[src/rtl/medidor_pkg.sv]
// Shared definitions for the period meter and its helpers.
// Holds the FSM state encoding and the default sizing constants.
package medidor_pkg;

  typedef enum logic {
    ST_ARMED   = 1'b0,
    ST_MEASURE = 1'b1
  } medidor_state_t;

  localparam int CNT_W_DEF   = 24;
  localparam int TIMEOUT_DEF = 4_000_000;

endpackage

[src/rtl/sincronizador_flanco.sv]
// Brings an asynchronous input into the clk domain and flags rising edges.
// Ports: clk, reset (async, active-high), d (async in), q (synced), rise (1-cycle).
module sincronizador_flanco #(
  parameter int STAGES = 2
) (
  input  logic clk,
  input  logic reset,
  input  logic d,
  output logic q,
  output logic rise
);

  logic [STAGES-1:0] chain;
  logic              q_d;

  always_ff @(posedge clk or posedge reset) begin
    if (reset) begin
      chain <= '0;
      q_d   <= 1'b0;
    end else begin
      chain <= {chain[STAGES-2:0], d};
      q_d   <= chain[STAGES-1];
    end
  end

  assign q    = chain[STAGES-1];
  assign rise = q & ~q_d;

endmodule

[src/rtl/medidor_de_periodo.sv]
// Period meter: counts clk cycles between rising edges of sig_in.
// Ports: clk, reset, sig_in -> period, period_vld, timeout, busy.
// MEDIDOR_ALTO_EN adds high_time (cycles high per period) for duty cycle.
module medidor_de_periodo
  import medidor_pkg::*;
#(
  parameter int CNT_W       = CNT_W_DEF,
  parameter int TIMEOUT_CYC = TIMEOUT_DEF,
  parameter int SYNC_STAGES = 2
) (
  input  logic             clk,
  input  logic             reset,
  input  logic             sig_in,
  output logic [CNT_W-1:0] period,
  output logic             period_vld,
  output logic             timeout,
  output logic             busy
`ifdef MEDIDOR_ALTO_EN
  ,
  output logic [CNT_W-1:0] high_time
`endif
);

  localparam logic [CNT_W-1:0] TO_V = CNT_W'(TIMEOUT_CYC);
  localparam logic [CNT_W-1:0] ONE  = CNT_W'(1);

  logic s;
  logic rise;

  sincronizador_flanco #(
    .STAGES(SYNC_STAGES)
  ) u_sync (
    .clk  (clk),
    .reset(reset),
    .d    (sig_in),
    .q    (s),
    .rise (rise)
  );

  medidor_state_t   state, state_n;
  logic [CNT_W-1:0] cnt, cnt_n;
  logic [CNT_W-1:0] period_n;
  logic             vld_n;
  logic             timeout_n;

  always_ff @(posedge clk or posedge reset) begin
    if (reset) begin
      state      <= ST_ARMED;
      cnt        <= '0;
      period     <= '0;
      period_vld <= 1'b0;
      timeout    <= 1'b0;
    end else begin
      state      <= state_n;
      cnt        <= cnt_n;
      period     <= period_n;
      period_vld <= vld_n;
      timeout    <= timeout_n;
    end
  end

  // An edge in the timeout cycle takes priority: it is a
  // valid measurement of exactly TIMEOUT_CYC cycles.
  always_comb begin
    state_n   = state;
    cnt_n     = cnt;
    period_n  = period;
    vld_n     = 1'b0;
    timeout_n = timeout;
    unique case (state)
      ST_ARMED: begin
        if (rise) begin
          cnt_n     = ONE;
          timeout_n = 1'b0;
          state_n   = ST_MEASURE;
        end
      end
      ST_MEASURE: begin
        if (rise) begin
          period_n = cnt;
          vld_n    = 1'b1;
          cnt_n    = ONE;
        end else if (cnt == TO_V) begin
          timeout_n = 1'b1;
          cnt_n     = '0;
          state_n   = ST_ARMED;
        end else begin
          cnt_n = cnt + ONE;
        end
      end
      default: begin
        state_n = ST_ARMED;
        cnt_n   = '0;
      end
    endcase
  end

  assign busy = (state == ST_MEASURE);

`ifdef MEDIDOR_ALTO_EN
  logic [CNT_W-1:0] hcnt;

  // The edge cycle itself is the first high cycle, so
  // the counter restarts at 1 rather than 0.
  always_ff @(posedge clk or posedge reset) begin
    if (reset) begin
      hcnt      <= '0;
      high_time <= '0;
    end else begin
      if (rise) begin
        hcnt <= ONE;
      end else if (s && hcnt != TO_V) begin
        hcnt <= hcnt + ONE;
      end
      if (rise && state == ST_MEASURE) begin
        high_time <= hcnt;
      end
    end
  end
`endif

endmodule
[config.mk]
export PLATFORM = asap7
export DESIGN_NAME = medidor_de_periodo
export DESIGN_NICKNAME = d
export VERILOG_FILES = /design/src/rtl/medidor_pkg.sv /design/src/rtl/sincronizador_flanco.sv /design/src/rtl/medidor_de_periodo.sv
export SDC_FILE = /design/constraint.sdc
export NUM_CORES = 1
export LEC_CHECK = 0
export BUFFER_PORTS_ARGS = -buffer_cell BUFx2_ASAP7_75t_R
export CAP_MARGIN = 40
export CORE_UTILIZATION = 31
export CORNER = TC
export DETAILED_ROUTE_END_ITERATION = 8
export HOLD_SLACK_MARGIN = 10.0
export PLACE_DENSITY_LB_ADDON = 0.12
export SYNTH_ARGS = -nofsm -noshare
export SYNTH_HDL_FRONTEND = slang
export SYNTH_SLANG_ARGS = --single-unit
[constraint.sdc]
# times in ps, capacitances in fF
create_clock -name clk -period 420 [get_ports clk]
set_input_delay 84 -clock clk [delete_from_list [all_inputs] [get_ports clk]]
set_output_delay 84 -clock clk [all_outputs]
set_load 0.5 [all_outputs]
[asap7_excerpts/config.mk]
# Excerpt of asap7/config.mk
# The design's config.mk overrides what is set with ?=.
export DONT_USE_CELLS          = *x1p*_ASAP7* *xp*_ASAP7*
export DONT_USE_CELLS          += SDF* ICG*
export IO_PLACER_H             ?= M4
export IO_PLACER_V             ?= M5
export MIN_ROUTING_LAYER       ?= M2
export MIN_CLK_ROUTING_LAYER   ?= M4
export MAX_ROUTING_LAYER       ?= M7
[asap7_excerpts/tech.lef]
# Excerpt of asap7/lef/asap7_tech_1x_201209.lef
LAYER M1
  TYPE ROUTING ;
  DIRECTION VERTICAL ;
  PITCH 0.036 ;
  WIDTH 0.018 ;
END M1
LAYER M2
  TYPE ROUTING ;
  DIRECTION HORIZONTAL ;
  WIDTH 0.018 ;
  PITCH 0.045 0.036 ;
END M2
LAYER M3
  TYPE ROUTING ;
  DIRECTION VERTICAL ;
  PITCH 0.036 ;
  WIDTH 0.018 ;
END M3
LAYER M4
  TYPE ROUTING ;
  DIRECTION HORIZONTAL ;
  PITCH 0.048 ;
  WIDTH 0.024 ;
END M4
LAYER M5
  TYPE ROUTING ;
  DIRECTION VERTICAL ;
  PITCH 0.048 ;
  WIDTH 0.024 ;
END M5
LAYER M6
  TYPE ROUTING ;
  DIRECTION HORIZONTAL ;
  PITCH 0.064 ;
  WIDTH 0.032 ;
END M6
LAYER M7
  TYPE ROUTING ;
  DIRECTION VERTICAL ;
  PITCH 0.064 ;
  WIDTH 0.032 ;
  TYPE ROUTING ;
  DIRECTION VERTICAL ;
END M7
# Excerpt of asap7/lef/asap7sc7p5t_28_R_1x_220121a.lef
SITE asap7sc7p5t
  CLASS CORE ;
  SIZE 0.054 BY 0.270 ;
END asap7sc7p5t
[asap7_excerpts/setRC.tcl]
# Excerpt of asap7/setRC.tcl
# kohm/um and fF/um, for estimates until the routed wires are extracted.
set_layer_rc -layer M2 -resistance 4.62311E-02 -capacitance 1.84542E-01
set_layer_rc -layer M3 -resistance 3.63251E-02 -capacitance 1.53955E-01
set_layer_rc -layer M4 -resistance 2.03083E-02 -capacitance 1.89434E-01
set_layer_rc -layer M5 -resistance 1.93005E-02 -capacitance 1.71593E-01
set_layer_rc -layer M6 -resistance 1.18619E-02 -capacitance 1.76146E-01
set_layer_rc -layer M7 -resistance 1.25311E-02 -capacitance 1.47030E-01
set_wire_rc -signal -resistance 3.23151E-02 -capacitance 1.73323E-01
set_wire_rc -clock -resistance 5.13971E-02 -capacitance 1.44549E-01
[asap7_excerpts/cells.lib]
/* An excerpt, not the whole library; the values are those that the flow read. Cells: for some kinds
   of gate, the type with the most instances after synthesis of the first run. Some cells of the
   worst setup path after layout of the first run are included. Delay tables are given for some arcs
   of that path, cut to the rows and columns near its slews and loads. Further tables are examples,
   with their first few index points only. All files have the units and conditions of the first.
   Other cells, attributes and tables are omitted. */
/* asap7/lib/NLDM/asap7sc7p5t_AO_RVT_TT_nldm_211120.lib.gz */
library (asap7sc7p5t_AO_RVT_TT_nldm_211120) {
  delay_model : table_lookup;
  capacitive_load_unit (1,ff);
  leakage_power_unit : "1pW";
  time_unit : "1ps";
  voltage_unit : "1V";
  nom_temperature : 25;
  nom_voltage : 0.7;
  operating_conditions (PVT_0P7V_25C) {
    process : 1;
    temperature : 25;
    voltage : 0.7;
  }
  lu_table_template (delay_template_7x7_x1) {
    variable_1 : input_net_transition;
    variable_2 : total_output_net_capacitance;
  }
  cell (AOI21x1_ASAP7_75t_R) {
    area : 0.11664;
    pin (Y) {
      direction : output;
      function : "(!A1 * !B) + (!A2 * !B)";
      timing () {
        related_pin : "A2";
        timing_sense : negative_unate;
        timing_type : combinational;
        cell_rise (delay_template_7x7_x1) {
          index_1 ("10, 20, 40");
          index_2 ("0.36, 0.72, 1.44");
          values ( \
            "10.205, 11.6247, 14.4887", \
            "12.4691, 14.1163, 17.1697", \
            "15.6743, 17.6764, 21.3561" \
          );
        }
      }
    }
    pin (A1) {
      direction : input;
      capacitance : 1.11252;
    }
    pin (A2) {
      direction : input;
      capacitance : 0.963289;
    }
    pin (B) {
      direction : input;
      capacitance : 1.13437;
    }
  }
}
/* asap7/lib/NLDM/asap7sc7p5t_INVBUF_RVT_TT_nldm_220122.lib.gz */
library (asap7sc7p5t_INVBUF_RVT_TT_nldm_211120) {
  cell (INVx1_ASAP7_75t_R) {
    area : 0.04374;
    leakage_power () {
      value : 51.1588;
    }
    pin (Y) {
      direction : output;
      function : "!A";
    }
    pin (A) {
      direction : input;
      capacitance : 0.619928;
    }
  }
}
/* asap7/lib/NLDM/asap7sc7p5t_OA_RVT_TT_nldm_211120.lib.gz */
library (asap7sc7p5t_OA_RVT_TT_nldm_211120) {
  power_lut_template (power_template_7x7_x1) {
    variable_1 : input_transition_time;
    variable_2 : total_output_net_capacitance;
  }
  cell (OA21x2_ASAP7_75t_R) {
    area : 0.10206;
    leakage_power () {
      value : 177.822;
    }
    pin (Y) {
      direction : output;
      function : "(A1 * B) + (A2 * B)";
      internal_power () {
        related_pin : "B";
        when : "(!A1 * A2)";
        rise_power (power_template_7x7_x1) {
          index_1 ("5, 10");
          index_2 ("1.44, 2.88, 5.76");
          values ( \
            "0.171632, 0.179926, 0.188341", \
            "0.167973, 0.176017, 0.184647" \
          );
        }
      }
    }
    pin (A1) {
      direction : input;
      capacitance : 0.554684;
    }
    pin (A2) {
      direction : input;
      capacitance : 0.584891;
    }
    pin (B) {
      direction : input;
      capacitance : 0.572654;
    }
  }
}
/* asap7/lib/NLDM/asap7sc7p5t_SEQ_RVT_TT_nldm_220123.lib */
library (asap7sc7p5t_SEQ_RVT_TT_nldm_220123) {
  lu_table_template (delay_template_7x7) {
    variable_1 : input_net_transition;
    variable_2 : total_output_net_capacitance;
  }
  power_lut_template (passive_power_template_7x1) {
    variable_1 : input_transition_time;
  }
  cell (DFFASRHQNx1_ASAP7_75t_R) {
    area : 0.37908;
    leakage_power () {
      value : 288.555;
    }
    pin (QN) {
      direction : output;
      function : "IQN";
      timing () {
        related_pin : "CLK";
        timing_sense : non_unate;
        timing_type : rising_edge;
        cell_fall (delay_template_7x7) {
          index_1 ("20, 40, 80");
          index_2 ("1.44, 2.88, 5.76");
          values ( \
            "63.2169, 72.3062, 85.7377", \
            "68.8819, 77.9739, 91.4094", \
            "77.1001, 86.1947, 99.6339" \
          );
        }
      }
    }
    pin (CLK) {
      direction : input;
      capacitance : 0.462899;
      internal_power () {
        when : "(!D * !RESETN * !SETN * !QN)";
        rise_power (passive_power_template_7x1) {
          index_1 ("5, 10, 20");
          values ( \
            "0.267014, 0.264108, 0.259228" \
          );
        }
      }
    }
    pin (D) {
      direction : input;
      capacitance : 0.561679;
    }
    pin (RESETN) {
      direction : input;
      capacitance : 0.73979;
    }
    pin (SETN) {
      direction : input;
      capacitance : 1.07945;
    }
    ff (IQN,IQNN) {
      clear : "!SETN";
      clocked_on : "CLK";
      next_state : "!D";
      preset : "!RESETN";
    }
  }
}
/* asap7/lib/NLDM/asap7sc7p5t_SIMPLE_RVT_TT_nldm_211120.lib.gz */
library (asap7sc7p5t_SIMPLE_RVT_TT_nldm_211120) {
  lu_table_template (delay_template_7x7_x1) {
    variable_1 : input_net_transition;
    variable_2 : total_output_net_capacitance;
  }
  cell (NAND2x1_ASAP7_75t_R) {
    area : 0.08748;
    leakage_power () {
      value : 91.2355;
    }
    pin (Y) {
      direction : output;
      function : "(!A) + (!B)";
    }
    pin (A) {
      direction : input;
      capacitance : 0.990183;
    }
    pin (B) {
      direction : input;
      capacitance : 0.990331;
    }
  }
  cell (OR3x1_ASAP7_75t_R) {
    area : 0.08748;
    pin (Y) {
      direction : output;
      function : "(A) + (B) + (C)";
      timing () {
        related_pin : "B";
        timing_sense : positive_unate;
        timing_type : combinational;
        cell_fall (delay_template_7x7_x1) {
          index_1 ("20, 40, 80");
          index_2 ("1.44, 2.88");
          values ( \
            "34.5532, 40.4876", \
            "39.0772, 45.0603", \
            "46.0072, 52.2006" \
          );
        }
      }
    }
    pin (A) {
      direction : input;
      capacitance : 0.591509;
    }
    pin (B) {
      direction : input;
      capacitance : 0.553062;
    }
    pin (C) {
      direction : input;
      capacitance : 0.553348;
    }
  }
  cell (OR3x2_ASAP7_75t_R) {
    area : 0.10206;
    pin (Y) {
      direction : output;
      function : "(A) + (B) + (C)";
      timing () {
        related_pin : "B";
        timing_sense : positive_unate;
        timing_type : combinational;
        cell_fall (delay_template_7x7_x1) {
          index_1 ("20, 40, 80, 160");
          index_2 ("1.44, 2.88, 5.76, 11.52");
          values ( \
            "37.7936, 41.9452, 48.5763, 59.6367", \
            "42.6835, 46.7935, 53.415, 64.4207", \
            "50.7643, 55.0868, 61.9103, 73.1987", \
            "62.7933, 67.4338, 74.4996, 86.0082" \
          );
        }
      }
    }
    pin (A) {
      direction : input;
      capacitance : 0.59146;
    }
    pin (B) {
      direction : input;
      capacitance : 0.551112;
    }
    pin (C) {
      direction : input;
      capacitance : 0.58047;
    }
  }
  cell (OR5x1_ASAP7_75t_R) {
    area : 0.11664;
    pin (Y) {
      direction : output;
      function : "(A) + (B) + (C) + (D) + (E)";
      timing () {
        related_pin : "E";
        timing_sense : positive_unate;
        timing_type : combinational;
        cell_fall (delay_template_7x7_x1) {
          index_1 ("20, 40, 80");
          index_2 ("5.76, 11.52, 23.04");
          values ( \
            "72.0801, 92.6114, 130.787", \
            "75.3126, 95.836, 134.026", \
            "80.4544, 101.062, 139.182" \
          );
        }
      }
    }
    pin (A) {
      direction : input;
      capacitance : 0.516661;
    }
    pin (B) {
      direction : input;
      capacitance : 0.469667;
    }
    pin (C) {
      direction : input;
      capacitance : 0.468006;
    }
    pin (D) {
      direction : input;
      capacitance : 0.468636;
    }
    pin (E) {
      direction : input;
      capacitance : 0.505944;
    }
  }
}
# [Use of the excerpt's cells after synthesis of the first run]
[synth_cells_by_type] cell="DFFASRHQNx1" n=54 total_area_um2=20.470
[synth_cells_by_type] cell="INVx1" n=53 total_area_um2=2.318
[synth_cells_by_type] cell="OA21x2" n=39 total_area_um2=3.980
[synth_cells_by_type] cell="NAND2x1" n=27 total_area_um2=2.362
[synth_cells_by_type] cell="OR3x1" n=11 total_area_um2=0.962
[synth_cells_by_type] cell="OR5x1" n=3 total_area_um2=0.350
[synth_cells_by_type] cell="AOI21x1" n=2 total_area_um2=0.233
[synth_cells_by_type] cell="OR3x2" n=1 total_area_um2=0.102
[synth_cells_by_type] cell="types not in the excerpt (22)" n=98 total_area_um2=10.075
[synth_cells_by_type] cell="total" n=288 total_area_um2=40.853

# [Slew, load and delay along the final worst setup path of the first run]
# Loads are pin plus wire capacitance. Wire resistance can move a delay away from a plain table lookup.
[layout_launch] kind="register -> register" launch_clock_arrival_ps=59.6
[layout_path_arcs] cell="DFFASRHQNx1" pins="CLK->QN" edge_in_out="rise->fall" input_wire_delay_ps=0.0 in_slew_ps=28.9 fanout=6 load_fF=5.43 arc_delay_ps=86.5 out_arrival_ps=146.1
[layout_path_arcs] cell="OR3x2" pins="B->Y" edge_in_out="fall->fall" input_wire_delay_ps=0.4 in_slew_ps=56.2 fanout=5 load_fF=3.56 arc_delay_ps=51.6 out_arrival_ps=198.0
[layout_path_arcs] cell="OR5x1" pins="E->Y" edge_in_out="fall->fall" input_wire_delay_ps=0.4 in_slew_ps=23.0 fanout=8 load_fF=7.12 arc_delay_ps=76.8 out_arrival_ps=275.2
[layout_path_arcs] cell="OR3x1" pins="B->Y" edge_in_out="fall->fall" input_wire_delay_ps=1.3 in_slew_ps=62.8 fanout=4 load_fF=2.65 arc_delay_ps=47.9 out_arrival_ps=324.5
[layout_path_arcs] cell="OR4x1" pins="D->Y" edge_in_out="fall->fall" input_wire_delay_ps=0.4 in_slew_ps=26.5 fanout=1 load_fF=1.09 arc_delay_ps=42.7 out_arrival_ps=367.6
[layout_path_arcs] cell="AOI21x1" pins="A2->Y" edge_in_out="fall->rise" input_wire_delay_ps=0.1 in_slew_ps=18.1 fanout=1 load_fF=0.67 arc_delay_ps=13.4 out_arrival_ps=381.1
[layout_path_end] t_arrival_ps=381.1 required_time_ps=463.0 path_slack_ps=81.8

==> results.py, run 1 <==
metrics = {
    "timing": {
        "finalHoldViolations": 0,
        "hold-worst-slack_ps": 19.3,
        "worst_slew_margin_rel_pct": 23.5,
        "worst_pin_slew_ps": 245,
        "fin_crit_sh_pct": 80.5,
        "fin_ws_ps": 81.8,
        "drv_slew": 0,
        "setup-tns-final_ps": 0,
        "fin_worst_skew_ps": 3.71,
        "rsz0062_at_grt": "false",
        "period_minus_slack_ps": 338,
        "setup_violations": 0,
        "max_freq_mhz": 2960,
    },
    "power": {
        "p_comb_share_pct": 21.8,
        "clockPowerShare_pct": 29.7,
        "p_int_w": 0.000196,
        "powerDensity_nw_per_um2": 6100,
        "seq_power_share_pct": 48.5,
        "vdd_ir_drop_max_mv": 1.98,
        "switching_power_w": 0.0000918,
        "p_leak_nw": 30.1,
        "swShare_pct": 31.9,
    },
    "logic_synthesis": {
        "netlist_instances": 288,
        "ys_top_cells_by_area": "DFFASRHQNx1, OA21x2, NAND2x1",
        "syn-cell-area_um2": 40.9,
        "synth.top_cells.by_count": "DFFASRHQNx1, INVx1, OA21x2",
        "yosys.cell_types.count": 30,
        "synth_most_common_cell": "DFFASRHQNx1",
        "async_flop_share_pct": 100,
        "synth_top_area_share_pct": 50.1,
        "ys_seq_elements": 54,
        "seq_area_frac_synth_pct": 50.1,
        "ys.flop_type": "DFFASRHQNx1",
        "yosysTopAreaCell": "DFFASRHQNx1",
        "yosys_warnings": 1,
        "syn_avg_cell_area_um2": 0.142,
    },
    "global_route": {
        "grt_pass1_vias": 2446,
        "grt_pass1_wl_mm": 1.18,
        "grt_usage_pct": 5.10,
        "globalRouteOverflowTotal": 0,
        "grt_max_degree": 55,
    },
    "clock_network": {
        "cts.repair.resized": 0,
        "clock_latency_ps": 61,
        "post-cts-setup-buffer-count": 0,
        "path_clk_slew_ps": 29,
        "clockBufferDepth": 2,
        "cts_max_level": 2,
        "ctsRootBufferMaster": "BUFx4",
        "numCtsBuffers": 5,
        "cts_hold_buf": 0,
        "cts_tree": "done",
        "clock-sinks": 54,
    },
    "critical_path": {
        "crit_arrival_ps": 381,
        "crit_chain": "OR3x2, OR5x1, OR3x1, OR4x1, AOI21x1",
        "r2r-start": "cnt[11]",
        "critPathKind": "reg2reg",
        "critPathMaxStageDelay_ps": 87,
        "crit_buf_inv": 0,
        "crit_family": "simple AND/OR/NAND/NOR gates",
        "cp.required_ps": 463,
        "worstSetupStartpointType": "flip-flop",
        "cp_max_fo": 8,
        "worstSetupEndpointType": "flip-flop",
        "critPathLaunch": "cnt[11]",
        "crit_slowest_cell": "DFFASRHQNx1",
    },
    "floorplan": {
        "die_w_um": 13.5,
        "rows": 42,
        "coreArea_um2": 130,
        "io_pins": 30,
        "die_h_um": 13.5,
        "initial_utilization_pct": 31.5,
        "die_area_um2": 182,
    },
    "placement": {
        "placed_cells": 436,
        "place_ws_ps": 81.3,
        "dpl.hpwl_um": 493,
        "numPortBuffers": 29,
        "place.gp.congestion": 0.509,
    },
    "routing": {
        "via_per_inst": 5.95,
        "wl_per_cell_um": 1.60,
        "drtIter0Drc": 43,
        "wl_um": 709,
        "ant_nets": 0,
        "drc": 0,
        "routed-via-count": 2640,
        "drtPass1Iterations": 3,
    },
    "finish": {
        "stdcell_count": 444,
        "seq_area_um2": 20.5,
        "final_nets": 362,
        "post_route_cells_drive_above_1_share_pct": 25.8,
        "area_delta_synth_final_pct": 15.3,
        "diodes": 0,
        "multiInputGateArea_um2": 16.2,
        "filler_cell_count": 700,
    },
    "outcome": {
        "status": "finished, final reports clean",
    },
    "worst_hold_path": {
        "hp-start": "sig_in",
        "min_path_type": "in2reg",
    },
    "flow_run": {
        "cap_violations": 0,
    },
}
-- metrics by stage --
step           util [%]  cell area (um2)  power, W
2_1_floorplan         -             43.2  0.000190
3_3_place_gp       35.6             46.2  0.000207
3_5_place_dp       35.6             46.2  0.000207
4_1_cts            36.3             47.1  0.000293
5_1_grt            36.3             47.1  0.000302
6_report           36.3             47.1  0.000287
-- worst reg2reg max path: cells and delay by family (launching register included) --
family	cells	stage delay [ps]
compound gates	1	13
flops	1	86
simple gates	4	221
-- power groups by stage --
stage	combinational, W	sequential (W)	clock [W]
after floorplan	0.0000495	0.000140	0
after global placement	0.0000636	0.000143	0
after detailed placement	0.0000635	0.000143	0
after CTS	0.0000639	0.000140	0.0000889
after global routing	0.0000676	0.000141	0.0000934
final	0.0000628	0.000139	0.0000853
-- registers in the layout, indices dropped and copies added (netlist names) --
name	count
u_sync.q_d	1
cnt	24
timeout	1
busy	1
u_sync.chain	2
period_vld	1
period	24
-- placed cells by master, fill, tap and decap left out --
master	Yosys	layout
AND4x1	3	3
AO31x2	1	1
XNOR2x1	1	1
BUFx4	0	5
INVx1	53	52
AND5x1	2	2
BUFx2	17	30
AO21x1	9	9
OR2x2	2	2
OR4x1	12	12
OR3x1	11	11
DFFASRHQNx1	54	54
AOI21x1	2	2
OA21x2	39	39
NOR2x1	13	13
OAI22x1	2	2
NAND2x1	27	27
BUFx3	0	3
OR3x2	1	1
INVx2	0	1
AND3x1	3	3
NOR3x1	3	3
OR4x2	2	2
AOI22x1	3	3
OR5x1	3	3
OA211x2	3	3
OAI21x1	11	11
TIEHIx1	1	54
BUFx10	0	1
INVx5	0	1
AND2x2	3	3
AO32x2	1	1
AO32x1	2	2
-- kinds of logic after synthesis --
logic type | count (synthesis) | share of synthesized area, %
AND/OR/NAND/NOR | 85 | 19.8
XOR/XNOR | 1 | 0.428
flip-flops | 54 | 50.1
buffers and inverters | 74 | 10.1
other | 1 | 0.107
AO/OA/AOI/OAI | 73 | 19.5
-- layer usage --
metal	vias up	global-route usage (%)	wire, um
M1	1030	-	-
M2	1523	11.8	318
M3	66	9.56	332
M4	21	1.72	34
M5	0	2.15	24
M6	0	0	0
M7	-	0	0
-- worst paths after layout --
| kind | cells after the start | slack (ps) | end |
|---|---|---|---|
| min in group asynchronous | 2 | 76 | period[10] |
| worst max register to register | 5 | 82 | cnt[22] |
| worst min register to register | 1 | 47 | u_sync.chain[1] |
| worst max-delay path | 5 | 82 | cnt[22] |
| worst min-delay path | 1 | 19 | u_sync.chain[0] |
| max in group asynchronous | 2 | 298 | cnt[3] |
-- cell type report --
| class | count | area share (%) |
|---|---|---|
| multi-input cells | 159 | 34.4 |
| tie cells | 54 | 5.01 |
| clock inverters | 1 | 0.217 |
| repair buffers | 32 | 5.04 |
| flip-flops and latches | 54 | 43.5 |
| well taps | 84 | 5.20 |
| clock buffers | 7 | 1.67 |
| inverters | 53 | 4.95 |
Note: power is estimated with default switching activity, not from simulation.
==> inputs of run 2 (changes only) <==
ABC_AREA = 1   (was default)
clock period = 270 ps   (was 420 ps; I/O delays follow)
==> results.py, run 2 <==
metrics = {
    "outcome": {
        "status": "finished, final reports clean",
    },
    "logic_synthesis": {
        "ys.flop_type": "DFFASRHQNx1",
        "syn_avg_cell_area_um2": 0.132,
        "yosys.cell_types.count": 26,
        "syn-cell-area_um2": 47.1,
        "async_flop_share_pct": 100,
        "ys_top_cells_by_area": "DFFASRHQNx1, NOR2x1, NAND2x1",
        "synth_top_area_share_pct": 43.4,
        "synth_most_common_cell": "INVx1",
        "yosys_warnings": 1,
        "ys_seq_elements": 54,
        "yosysTopAreaCell": "DFFASRHQNx1",
        "seq_area_frac_synth_pct": 43.4,
        "netlist_instances": 356,
        "synth.top_cells.by_count": "INVx1, NOR2x1, DFFASRHQNx1",
    },
    "global_route": {
        "grt_usage_pct": 5.60,
        "globalRouteOverflowTotal": 0,
        "grt_pass1_wl_mm": 1.45,
        "grt_max_degree": 55,
        "grt_pass1_vias": 2812,
    },
    "routing": {
        "routed-via-count": 3097,
        "drtIter0Drc": 97,
        "drtPass1Iterations": 3,
        "wl_per_cell_um": 1.68,
        "wl_um": 923,
        "via_per_inst": 5.62,
        "drc": 0,
        "ant_nets": 0,
    },
    "placement": {
        "place.gp.congestion": 0.559,
        "dpl.hpwl_um": 683,
        "placed_cells": 537,
        "numPortBuffers": 29,
        "placed_cell_area_um2": 55.0,
        "place_ws_ps": 0.292,
    },
    "clock_network": {
        "clock_latency_ps": 61,
        "cts_max_level": 2,
        "numCtsBuffers": 5,
        "cts_tree": "done",
        "ctsRootBufferMaster": "BUFx4",
        "clockBufferDepth": 2,
        "clock-sinks": 54,
        "path_clk_slew_ps": 29,
    },
    "floorplan": {
        "rows": 45,
        "coreArea_um2": 149,
        "io_pins": 30,
        "die_w_um": 14.3,
        "die_h_um": 14.3,
        "initial_utilization_pct": 31.6,
        "die_area_um2": 205,
    },
    "timing": {
        "hold-worst-slack_ps": 19.1,
        "max_freq_mhz": 3830,
        "worst_pin_slew_ps": 102,
        "fin_ws_ps": 8.75,
        "drv_slew": 0,
        "fin_crit_sh_pct": 96.8,
        "fin_worst_skew_ps": 3.89,
        "worst_slew_margin_rel_pct": 68.3,
        "setup_violations": 0,
        "period_minus_slack_ps": 261,
        "finalHoldViolations": 0,
        "rsz0062_at_grt": "true",
    },
    "flow_run": {
        "cap_violations": 0,
    },
    "finish": {
        "final_cell_mix": "INVx1, NOR2x1, DFFASRHQNx1, TIEHIx1, NAND2x1",
        "largest_registers": "cnt x24, period x24, u_sync.chain x2",
        "diodes": 0,
        "post_route_cells_drive_above_1_share_pct": 27.3,
        "area_delta_synth_final_pct": 19.7,
        "final_nets": 464,
        "stdcell_count": 551,
        "layout_commonest_cell": "INVx1",
        "fin_area_um2": 56.4,
    },
    "power": {
        "powerDensity_nw_per_um2": 7000,
        "p_leak_nw": 44.3,
        "vdd_ir_drop_max_mv": 2.55,
        "finalPower_w": 0.000395,
    },
    "critical_path": {
        "worstSetupStartpointType": "flip-flop",
        "cp.required_ps": 315,
        "crit_arrival_ps": 306,
        "cp_max_fo": 5,
        "critPathKind": "reg2reg",
        "worstSetupEndpointType": "flip-flop",
    },
    "worst_hold_path": {
        "min_path_type": "in2async",
    },
}
run 2: cell types whose count changed in the layout (fill, tap and decap cells not counted), sizes merged, moves of 7 or more:
cell	before	now
OR3	12	1
NAND2	27	51
OA21	39	4
NAND3	0	7
INV	54	64
OR4	14	0
AO21	9	37
BUF	39	63
AND2	3	23
XOR2	0	15
NOR2	13	60
run 2: layout make-up:
| class | count | area (um2) |
|---|---|---|
| clock buffer | 6 | 0.685 |
| timing repair buffer | 57 | 4.83 |
| inverter | 63 | 2.83 |
| multi-input combinational | 226 | 22.6 |
| fill | 812 | 92.5 |
| sequential | 54 | 20.5 |
| tap | 90 | 2.62 |
| clock inverter | 1 | 0.0729 |
| tie | 54 | 2.36 |
run 2: routing by layer:
metal  up-vias  GRT usage [%]  routed length (um)  part of all wire [%]
M2        1755           13.6                 431                    47
M5           0           1.43                  18                   2.0
M7           -              0                   0                     0
M3          97           10.7                 428                    46
M6           0              0                   0                     0
M1        1224              -                   -                     -
M4          21           1.71                  45                   4.9
run 2: cell families after synthesis:
| family | synth area share, % |
|---|---|
| DFF | 43.4 |
| other | 0.0928 |
| AOI/OAI and AO/OA | 12.2 |
| and+or+nand+nor | 30.5 |
| buffers and inverters | 8.60 |
| xor gates and xnor gates | 5.10 |
run 2: stage by stage:
step | TNS, ps | util (%)
final | 0 | 37.9
after global routing | -1.70 | 37.9
after CTS | 0 | 37.6
after detailed placement | 0 | 37.0
after global placement | 0 | 37.0
after floorplan | 0 | -
run 2: where the power goes:
| group | internal [W] | leakage, nW | switching (W) |
|---|---|---|---|
| combinational | 0.0000473 | 35.4 | 0.0000504 |
| sequential | 0.000162 | 8.00 | 0.0000118 |
| clock | 0.0000478 | 0.912 | 0.0000754 |
| total | 0.000257 | 44.3 | 0.000138 |
run 2: path summary, 6_finish.rpt:
path                              endpoint  cells after the start             from  slack (ps)
min in group clk           u_sync.chain[0]                      3           sig_in          25
max reg2reg                        cnt[12]                      6           cnt[5]           9
max in group asynchronous       period[18]                      3            reset         218
max                                cnt[12]                      6           cnt[5]           9
min                        u_sync.chain[1]                      3            reset          19
min reg2reg                u_sync.chain[1]                      1  u_sync.chain[0]          46
run 2: repair_timing:
item | in CTS | in global routing
gates resized for setup | 0 | 1
setup buffers | 0 | 4
setup endpoints to repair | 0 | 9
hold buffers | 2 | 0
endpoints found under the hold margin | 1 | 0
run 2: critical path, cell delays in order (launching register included):
cell and delay (ps):
DFFASRHQNx1 84, NOR2x1 36, NAND2x1 24, NOR2x1 23, NAND2x1 30, XOR2x2 27
AO21x2 20
==> inputs of run 3 (changes only) <==
CELL_PAD_IN_SITES_DETAIL_PLACEMENT = 0   (was default)
CELL_PAD_IN_SITES_GLOBAL_PLACEMENT = 1   (was default)
CORE_UTILIZATION = 30   (was 31)
==> results.py, run 3 (synthesis results as in run 2) <==
metrics = {
    "placement": {
        "place.gp.congestion": 0.531,
        "numPortBuffers": 29,
        "dpl.hpwl_um": 688,
        "placed_cell_area_um2": 55.0,
    },
    "clock_network": {
        "path_clk_slew_ps": 33,
        "post-cts-setup-buffer-count": 0,
        "cts_tree": "done",
        "cts.repair.resized": 0,
        "clock-sinks": 54,
        "numCtsBuffers": 5,
        "ctsRootBufferMaster": "BUFx4",
        "clockBufferDepth": 2,
        "cts_max_level": 2,
        "clock_latency_ps": 61,
    },
    "critical_path": {
        "cp.required_ps": 313,
        "cp_max_fo": 8,
        "crit_chain": "NAND2x1, NOR2x1, NAND2x1, NOR2x1, AOI21x1, BUFx3, NAND2x1, OAI21x1",
        "critPathMaxStageDelay_ps": 85,
        "worstSetupStartpointType": "flip-flop",
        "worstSetupEndpointType": "flip-flop",
        "cpMostUsedCell": "NAND2x1",
        "crit_family": "flip-flops",
        "crit_buf_inv": 1,
        "crit_slowest_cell": "DFFASRHQNx1",
        "crit_arrival_ps": 300,
        "critPathKind": "reg2reg",
    },
    "timing": {
        "finalHoldViolations": 0,
        "period_minus_slack_ps": 258,
        "worst_slew_margin_rel_pct": 68.8,
        "drv_slew": 0,
        "fin_crit_sh_pct": 95.4,
        "fin_worst_skew_ps": 6.09,
        "setup_violations": 0,
        "worst_pin_slew_ps": 99.7,
        "setup-tns-final_ps": 0,
        "rsz0062_at_grt": "true",
        "max_freq_mhz": 3880,
    },
    "finish": {
        "layout_commonest_cell": "INVx1",
        "fin_area_um2": 55.8,
        "multiInputGateArea_um2": 22.6,
        "final_cell_mix": "INVx1, NOR2x1, DFFASRHQNx1, TIEHIx1, NAND2x1",
        "filler_cell_count": 840,
        "area_delta_synth_final_pct": 18.3,
        "final_nets": 458,
        "post_route_cells_drive_above_1_share_pct": 26.4,
        "largest_registers": "cnt x24, period x24, u_sync.chain x2",
        "diodes": 0,
        "seq_area_um2": 20.5,
    },
    "routing": {
        "via_per_inst": 5.37,
        "wl_m2_um": 434,
        "drtPass1Iterations": 3,
        "routed-via-count": 2938,
        "wl_um": 926,
        "drtIter0Drc": 101,
        "wl_per_cell_um": 1.69,
        "wl_m4_um": 33,
        "ant_nets": 0,
        "wl_m3_um": 439,
        "drc": 0,
    },
    "global_route": {
        "globalRouteOverflowTotal": 0,
        "grt_pass1_wl_mm": 1.49,
        "grt_usage_pct": 5.65,
        "grt_pass1_vias": 2811,
        "grt_max_degree": 55,
    },
    "outcome": {
        "status": "finished, final reports clean",
    },
    "floorplan": {
        "die_h_um": 14.5,
        "io_pins": 30,
        "coreArea_um2": 155,
        "rows": 46,
        "initial_utilization_pct": 30.4,
        "die_w_um": 14.5,
        "die_area_um2": 211,
    },
    "worst_hold_path": {
        "min_path_type": "in2async",
    },
    "power": {
        "powerDensity_nw_per_um2": 6870,
        "vdd_ir_drop_max_mv": 2.68,
        "finalPower_w": 0.000383,
        "p_leak_nw": 42.7,
    },
    "flow_run": {
        "cap_violations": 0,
    },
}
-- run 3: worst register-to-register path, delay by kind of cell, from the launching register on --
kind | cells | stage delay, ps
DFF | 1 | 85
and+or+nand+nor | 5 | 84
buffers and inverters | 1 | 34
AOI/OAI and AO/OA | 2 | 36
-- run 3: cell type report --
cell class              instances  area share (%)
well taps                      92            4.81
multi-input cells             226            40.5
inverters                      63            5.07
tie cells                      54            4.24
clock buffers                   6            1.05
clock inverters                 1           0.157
repair buffers                 51            7.50
flip-flops and latches         54            36.7
-- run 3: per-stage QoR --
step           setup slack [ps]  cells  util, %  hold slack [ps]
3_3_place_gp               10.3    538     35.5             48.3
6_report                   12.5    547     36.0             16.9
3_5_place_dp               10.8    538     35.5             48.2
4_1_cts                    9.93    547     36.0             20.5
2_1_floorplan              7.73    409        -             43.6
5_1_grt                  -0.584    547     36.0             20.1
-- run 3: worst paths after layout --
check,cells after the start,startpoint,to,slack (ps)
setup / recovery,8,cnt[10],cnt[19],12
hold / removal,3,reset,period_vld,17
setup reg to reg,8,cnt[10],cnt[19],12
hold reg to reg,1,u_sync.chain[0],u_sync.chain[1],46
max in group asynchronous,3,reset,cnt[15],218
min in group clk,3,sig_in,u_sync.chain[0],25
-- run 3: layer usage --
| metal | vias up | share of wire, % | track usage (%) |
|---|---|---|---|
| M1 | 1212 | - | - |
| M2 | 1651 | 47 | 14.0 |
| M3 | 55 | 47 | 10.8 |
| M4 | 20 | 3.6 | 1.41 |
| M5 | 0 | 2.1 | 1.33 |
| M6 | 0 | 0 | 0 |
| M7 | - | 0 | 0 |
-- run 3: power by group --
| part | total [W] | switching [W] | internal [W] |
|---|---|---|---|
| clock | 0.000117 | 0.0000772 | 0.0000395 |
| combinational | 0.0000913 | 0.0000491 | 0.0000422 |
| sequential | 0.000175 | 0.0000130 | 0.000162 |
-- run 3: repair_timing --
| action | in CTS | in global routing |
|---|---|---|
| endpoints found under the setup margin | 0 | 2 |
| hold buffers | 2 | 0 |
| hold endpoints to repair | 1 | 0 |
